<file path="src/rtl/musb_pipe_register.sv">
// Pipeline stage register with valid/ready handshake, optional two-entry skid buffer,
// flush from either side and kill-masking of control bits on bubbles.
module musb_pipe_register #(
  parameter int                DATA_W    = 64,
  parameter int                CTRL_W    = 8,
  parameter logic [CTRL_W-1:0] KILL_MASK = {CTRL_W{1'b1}},
  parameter bit                SKID      = 1'b1
) (
  input  logic              clk,
  input  logic              rst,
  input  logic              up_valid,
  output logic              up_ready,
  input  logic              up_flush,
  input  logic [DATA_W-1:0] up_data,
  input  logic [CTRL_W-1:0] up_ctrl,
  output logic              dn_valid,
  input  logic              dn_ready,
  input  logic              dn_flush,
  output logic [DATA_W-1:0] dn_data,
  output logic [CTRL_W-1:0] dn_ctrl,
  output logic [1:0]        occupancy
);

  logic              r_mValid;
  logic [DATA_W-1:0] r_mData;
  logic [CTRL_W-1:0] r_mCtrl;
  logic              r_sValid;
  logic [DATA_W-1:0] r_sData;
  logic [CTRL_W-1:0] r_sCtrl;
  logic              r_live;

  logic w_upReady;
  logic w_accept;

  // r_live keeps up_ready low until the first edge after reset is released.
  assign w_upReady = r_live & ((SKID != 1'b0) ? ~r_sValid : (~r_mValid | dn_ready));
  assign w_accept  = up_valid & w_upReady & ~up_flush & ~dn_flush;

  // With SKID=0 the skid entry can never fill: a full, stalled M blocks acceptance.
  always_ff @(posedge clk or negedge rst) begin
    if (!rst) begin
      r_mValid <= 1'b0;
      r_mData  <= '0;
      r_mCtrl  <= '0;
      r_sValid <= 1'b0;
      r_sData  <= '0;
      r_sCtrl  <= '0;
      r_live   <= 1'b0;
    end else begin
      r_live <= 1'b1;
      if (dn_flush) begin
        r_mValid <= 1'b0;
        r_sValid <= 1'b0;
      end else if (r_sValid) begin
        if (dn_ready) begin
          r_mData  <= r_sData;
          r_mCtrl  <= r_sCtrl;
          r_sValid <= 1'b0;
        end
      end else if (!r_mValid || dn_ready) begin
        r_mValid <= w_accept;
        if (w_accept) begin
          r_mData <= up_data;
          r_mCtrl <= up_ctrl;
        end
      end else if (w_accept) begin
        r_sValid <= 1'b1;
        r_sData  <= up_data;
        r_sCtrl  <= up_ctrl;
      end
    end
  end

  assign up_ready  = w_upReady;
  assign dn_valid  = r_mValid;
  assign dn_data   = r_mData;
  assign dn_ctrl   = r_mValid ? r_mCtrl : (r_mCtrl & ~KILL_MASK);
  assign occupancy = {1'b0, r_mValid} + {1'b0, r_sValid};

endmodule

</file>
<file path="config.mk">
export PLATFORM = asap7
export DESIGN_NAME = musb_pipe_register
export DESIGN_NICKNAME = d
export VERILOG_FILES = /design/src/rtl/musb_pipe_register.sv
export SDC_FILE = /design/constraint.sdc
export NUM_CORES = 1
export LEC_CHECK = 0
export BUFFER_PORTS_ARGS = -buffer_cell BUFx2_ASAP7_75t_R
export CAP_MARGIN = 20
export CELL_PAD_IN_SITES_DETAIL_PLACEMENT = 0
export CELL_PAD_IN_SITES_GLOBAL_PLACEMENT = 2
export CORE_ASPECT_RATIO = 2
export CORE_MARGIN = 1
export CORE_UTILIZATION = 37
export CORNER = TC
export DETAILED_ROUTE_END_ITERATION = 8
export MAX_ROUTING_LAYER = M5
export PLACE_DENSITY_LB_ADDON = 0.1
export SLEW_MARGIN = 40
export SYNTH_ARGS = -nofsm -noshare
export SYNTH_HDL_FRONTEND = slang
export SYNTH_SLANG_ARGS = --single-unit
</file>
<file path="constraint.sdc">
# times in ps, capacitances in fF
create_clock -name clk -period 320 [get_ports clk]
set_input_delay 32 -clock clk [delete_from_list [all_inputs] [get_ports clk]]
set_output_delay 32 -clock clk [all_outputs]
set_load 0.5 [all_outputs]
</file>
==> results of run 1 <==
==> Yosys cell counts (2+ instances only) <==
cell	instances
AND2x2	72
AO21x1	73
AOI21x1	2
BUFx2	39
BUFx3	15
BUFx6f	8
DFFASRHQNx1	147
INVx1	148
NOR2x1	12
OA21x2	144
OR2x2	3
OR3x1	144
OR4x1	2
==> stage by stage <==
stage / setup slack [ps] / utilization [%]
4_1_cts: 6.196 / 48.89
6_report: 13.04 / 48.89
2_1_floorplan: 68.97 / -
3_5_place_dp: 31.07 / 44.41
5_1_grt: 0.4413 / 48.89
3_3_place_gp: 34.35 / 44.41
==> critical path, cell delays in order (launching register included) <==
cell and delay (ps):
DFFASRHQNx1 70, INVx2 17, BUFx6f 54, NOR2x1 23, BUFx2 24
==> worst min-delay path by stage <==
| stage | slack, ps | cells after the start | end | from |
|---|---|---|---|---|
| finish | 5 | 4 | dn_valid$_DFFE_PN0P_ | dn_ready |
| CTS | 2 | 4 | dn_valid$_DFFE_PN0P_ | dn_ready |
| global route | 3 | 4 | dn_valid$_DFFE_PN0P_ | dn_ready |
| global placement | 47 | 2 | dn_valid$_DFFE_PN0P_ | dn_flush |
| detailed placement | 46 | 2 | dn_valid$_DFFE_PN0P_ | dn_flush |
| floorplan | 11 | 0 | dn_data[0]$_DFFE_PN0P_ | rst |
==> flip-flops by register name, summed over array words and instances, names as in the netlist <==
signal,flops
dn_data,64
r_sData,64
r_mCtrl,8
dn_valid,1
r_live,1
r_sCtrl,8
r_sValid,1
==> report_power, final <==
part | total [mW] | internal [mW] | switching, mW
clock | 0.695 | 0.462 | 0.233
combinational | 0.355 | 0.199 | 0.156
sequential | 0.601 | 0.570 | 0.0311
==> per-layer routing <==
metal	track usage, %	vias to the layer above
M7	-	-
M6	-	0
M5	2.462	0
M1	-	3170
M2	21.05	4820
M4	2.774	63
M3	18.99	414
==> kinds of logic after synthesis <==
logic type / count (synthesis) / synth area share, %
AOI/OAI and AO/OA: 220 / 19.59
other: 1 / 0.03979
xor gates and xnor gates: 1 / 0.1459
DFF: 147 / 50.69
and+or+nand+nor: 234 / 18.70
buffers and inverters: 211 / 10.84
==> final cells by class <==
type / count / area share, %
clock buffers: 31 / 5.066
clock inverters: 1 / 0.05107
inverters: 148 / 4.545
multi-input cells: 455 / 29.60
flip-flops and latches: 147 / 39.04
well taps: 178 / 3.636
tie cells: 148 / 4.535
repair buffers: 251 / 13.52
==> impl_metrics.env, run 1 <==
export IMPL_rr_endpoint="dn_data[45]$_DFFE_PN0P_"
export IMPL_clk_pin_slew_worst_paths_ps=12
export IMPL_crit_end="up_ready"
export IMPL_antenna_cells=0
export IMPL_cts_hold_buf=79
export IMPL_n_fill_cell=1659
export IMPL_drt_wirelength_per_cell_um=2.024
export IMPL_wl_m4_um=196
export IMPL_place_area_sq_um=129.7
export IMPL_fp_row_count=89
export IMPL_multi_input_area_sq_um=42.25
export IMPL_hp_class="in2reg"
export IMPL_path_class="reg2out"
export IMPL_max_clock_freq_mhz=3258
export IMPL_finalHoldViolations=0
export IMPL_ys_ff_latch=147
export IMPL_stdcell_area_sq_um=142.7
export IMPL_clkSinkCount=147
export IMPL_drv_cap=0
export IMPL_powerDensity_nw_per_um2=11570
export IMPL_r2r_setup_slack_ps=23
export IMPL_layout_common_cells="237 x BUFx2, 148 x TIEHIx1, 147 x INVx1, 147 x DFFASRHQNx1"
export IMPL_synth_avg_cell_area_sq_um=0.1351
export IMPL_crit_required_ps=288
export IMPL_dp_hpwl_um=1635
export IMPL_finalNonFillerCells=1359
export IMPL_initial_core_util_pct=37.65
export IMPL_grt_pass1_vias=8099
export IMPL_syn2layout_area_growth_pct=29.84
export IMPL_yosysWarnings=1
export IMPL_htreeDepth=4
export IMPL_yosysTopAreaCell="DFFASRHQNx1"
export IMPL_routabilityCongestion=0.5628
export IMPL_drt_total_wl_um=2750
export IMPL_finalCritPeriodShare_pct=95.92
export IMPL_timing_hold_ws_ps=5.426
export IMPL_period_needed_ps=307.0
export IMPL_end_kind="output port"
export IMPL_ctsResizeCount=0
export IMPL_yosysSeqAreaShare_pct=50.69
export IMPL_grt_pass1_wl_um=4305
export IMPL_dieArea_sq_um=374.2
export IMPL_core_area_sq_um=292.0
export IMPL_ant_nets=0
export IMPL_reg2regPathDepth=5
export IMPL_synth_top_area_share_pct=50.69
export IMPL_netlist_instances=814
export IMPL_p_leak_nw=104.0
export IMPL_highest_layer="M5"
export IMPL_drive_gt1_share_pct=42.85
export IMPL_cp_max_fo=74
export IMPL_syn_area_sq_um=109.9
export IMPL_status="finished clean"
export IMPL_finalSetupViolCount=0
export IMPL_dp_cells=1248
export IMPL_yosys_most_used_dff="DFFASRHQNx1"
export IMPL_m3WireLength_um=1368
export IMPL_clockBufferDepth=2
export IMPL_ir_drop_v=0.004076
export IMPL_critPathLaunch="r_sValid$_DFF_PN0_"
export IMPL_die_height_um=26.38
export IMPL_fin_worst_skew_ps=6.681
export IMPL_rsz0062_at_grt="no"
export IMPL_numCtsBuffers=17
export IMPL_cts_setup_buffers=0
export IMPL_routed_via_density=6.230
export IMPL_die_w_um=14.19
export IMPL_insertion_delay_ps=79
export IMPL_synth_distinct_cells=18
export IMPL_cts_tree="built"
export IMPL_clk_root_buffer_cell="BUFx8"
export IMPL_drt_m2_wl_um=1117
export IMPL_fin_tns_setup_ps=0
export IMPL_nNetsFinal=1246
export IMPL_layout_commonest_cell="BUFx2"
export IMPL_grt_max_degree=77
export IMPL_report_final_slew_viol_count=0
export IMPL_grt_overflow=0
export IMPL_ys_top_cells_by_area="DFFASRHQNx1 51%, OA21x2 13%, OR3x1 11%, INVx1 5.9%, AO21x1 5.8%"
export IMPL_grt_usage_pct=12.06
export IMPL_io_buffers=153
export IMPL_synthArstFlopShare_pct=100.0
export IMPL_cp_data_arrival_time_ps=275
export IMPL_p_total_mw=1.651
export IMPL_io_pins=154
export IMPL_drc_errors=0
export IMPL_worst_pin_slew_ps=157.3
export IMPL_vias=8467
export IMPL_startpoint_type="flip-flop"
export IMPL_slew_headroom_pct=50.85
export IMPL_r2r_start="r_sValid$_DFF_PN0_"
export IMPL_first_iter_violations=156
export IMPL_first_pass_iters=3
export IMPL_regArea_sq_um=55.72
Note: power is estimated with default switching activity, not from simulation.
==> run 2: changes to the inputs <==
--- a/config.mk
+++ b/config.mk
@@ -5,7 +5,7 @@
 export SDC_FILE = /design/constraint.sdc
 export NUM_CORES = 1
 export LEC_CHECK = 0
-export BUFFER_PORTS_ARGS = -buffer_cell BUFx2_ASAP7_75t_R
+export BUFFER_PORTS_ARGS = -buffer_cell BUFx3_ASAP7_75t_R
 export CAP_MARGIN = 20
 export CELL_PAD_IN_SITES_DETAIL_PLACEMENT = 0
 export CELL_PAD_IN_SITES_GLOBAL_PLACEMENT = 2
==> impl_metrics.env, run 2 (same netlist as run 1, synthesis figures left out) <==
export IMPL_core_area_sq_um=292.0
export IMPL_syn2layout_area_growth_pct=31.75
export IMPL_dp_cells=1247
export IMPL_grt_usage_pct=11.86
export IMPL_first_iter_violations=119
export IMPL_p_leak_nw=109.6
export IMPL_hp_class="in2reg"
export IMPL_fin_tns_setup_ps=0
export IMPL_crit_buf_inv=2
export IMPL_grt_overflow=0
export IMPL_finalHoldViolations=0
export IMPL_die_w_um=14.19
export IMPL_ir_drop_v=0.003352
export IMPL_first_pass_iters=3
export IMPL_clk_root_buffer_cell="BUFx8"
export IMPL_critical_path_max_stage_delay_ps=71
export IMPL_antenna_cells=0
export IMPL_nNetsFinal=1245
export IMPL_die_height_um=26.38
export IMPL_clkSinkCount=147
export IMPL_finalNonFillerCells=1358
export IMPL_m3WireLength_um=1359
export IMPL_drt_total_wl_um=2712
export IMPL_initial_core_util_pct=37.65
export IMPL_fin_util_pct=49.61
export IMPL_grt_pass1_wl_um=4247
export IMPL_cp_data_arrival_time_ps=272
export IMPL_period_needed_ps=303.9
export IMPL_crit_required_ps=288
export IMPL_cp_top_family="flip-flops"
export IMPL_crit_path_cell_trace="BUFx10 -> XOR2x2 -> BUFx3"
export IMPL_io_buffers=153
export IMPL_insertion_delay_ps=80
export IMPL_layout_common_cells="160 x BUFx3, 148 x TIEHIx1, 147 x INVx1, 147 x DFFASRHQNx1"
export IMPL_drv_cap=0
export IMPL_routabilityCongestion=0.5584
export IMPL_clockBufferDepth=2
export IMPL_drt_m2_wl_um=1101
export IMPL_drc_errors=0
export IMPL_dieArea_sq_um=374.2
export IMPL_max_clock_freq_mhz=3291
export IMPL_status="finished clean"
export IMPL_drive_gt1_share_pct=42.80
export IMPL_drt_wirelength_per_cell_um=1.997
export IMPL_ant_nets=0
export IMPL_vias=8419
export IMPL_layout_commonest_cell="BUFx3"
export IMPL_routed_via_density=6.200
export IMPL_clk_pin_slew_worst_paths_ps=14
export IMPL_io_pins=154
export IMPL_worst_pin_slew_ps=152.9
export IMPL_dp_hpwl_um=1639
export IMPL_report_final_slew_viol_count=0
export IMPL_path_class="reg2out"
export IMPL_numCtsBuffers=17
export IMPL_end_kind="output port"
export IMPL_slowest_stage="DFFASRHQNx1"
export IMPL_grt_max_degree=77
export IMPL_fin_worst_skew_ps=7.641
export IMPL_cp_max_fo=76
export IMPL_startpoint_type="flip-flop"
export IMPL_powerDensity_nw_per_um2=11550
export IMPL_cts_tree="built"
export IMPL_slew_headroom_pct=52.23
export IMPL_htreeDepth=4
export IMPL_fp_row_count=89
export IMPL_grt_pass1_vias=8026
export IMPL_finalSetupViolCount=0
export IMPL_rsz0062_at_grt="no"
export IMPL_wl_m4_um=179
export IMPL_finalCritPeriodShare_pct=94.97
==> run 2: where the power goes <==
part	leakage, nW	switching (mW)	internal, mW
combinational	73.5	0.157	0.225
sequential	25.1	0.0307	0.570
clock	11.0	0.241	0.448
==> run 2: layer usage <==
| metal | part of all wire [%] | GRT usage, % | vias up |
|---|---|---|---|
| M7 | 0 | - | - |
| M6 | 0 | - | 0 |
| M5 | 2.7 | 2.805 | 0 |
| M4 | 6.6 | 2.483 | 67 |
| M3 | 50 | 18.66 | 369 |
| M2 | 41 | 20.57 | 4815 |
| M1 | - | - | 3168 |
==> run 2: worst min-delay path, delay by kind of cell <==
family / cells / cell delay (ps)
buf+inv: 2 / 31
simple gates: 1 / 25
compound gates: 1 / 16
==> run 2: final timing paths <==
path,start,depth (start not counted),slack [ps],endpoint
worst max-delay path,r_sValid$_DFF_PN0_,3,16,occupancy[0]
worst min-delay path,up_data[21],4,11,r_sData[21]$_DFFE_PN0P_
worst max register to register,r_sValid$_DFF_PN0_,5,24,dn_data[48]$_DFFE_PN0P_
worst min register to register,r_sData[40]$_DFFE_PN0P_,2,71,r_sData[40]$_DFFE_PN0P_
max in group asynchronous,rst,4,238,r_mCtrl[4]$_DFFE_PN0P_
min in group asynchronous,rst,4,11,r_sData[32]$_DFFE_PN0P_
==> run 2: repair_timing <==
item | in CTS | in global routing
hold endpoints to repair | 119 | 0
resized for setup | 1 | 1
hold buffers | 80 | 0
endpoints found under the setup margin | 1 | 1
setup buffers | 0 | 0
==> run 2: area by class of cell <==
cell class              instances  area [sq um]
clock buffers                  26         6.794
clock inverters                 6        0.4520
multi-input cells             455         42.25
tie cells                     148         6.474
fillers                      1640         147.1
flip-flops and latches        147         55.72
repair buffers                250         21.46
well taps                     178         5.190
inverters                     148         6.488
==> run 2: metrics by stage <==
stage                     instance area [sq um]  setup slack [ps]  hold WS [ps]  total power [mW]
after floorplan                           116.4             68.97         10.84            0.8298
after global placement                    131.8             43.78         44.44            0.9765
after detailed placement                  131.8             43.96         44.70            0.9766
after CTS                                 144.8             6.904         5.853             1.689
after global routing                      144.8             3.102         6.273             1.729
final                                     144.8             16.11         11.07             1.672
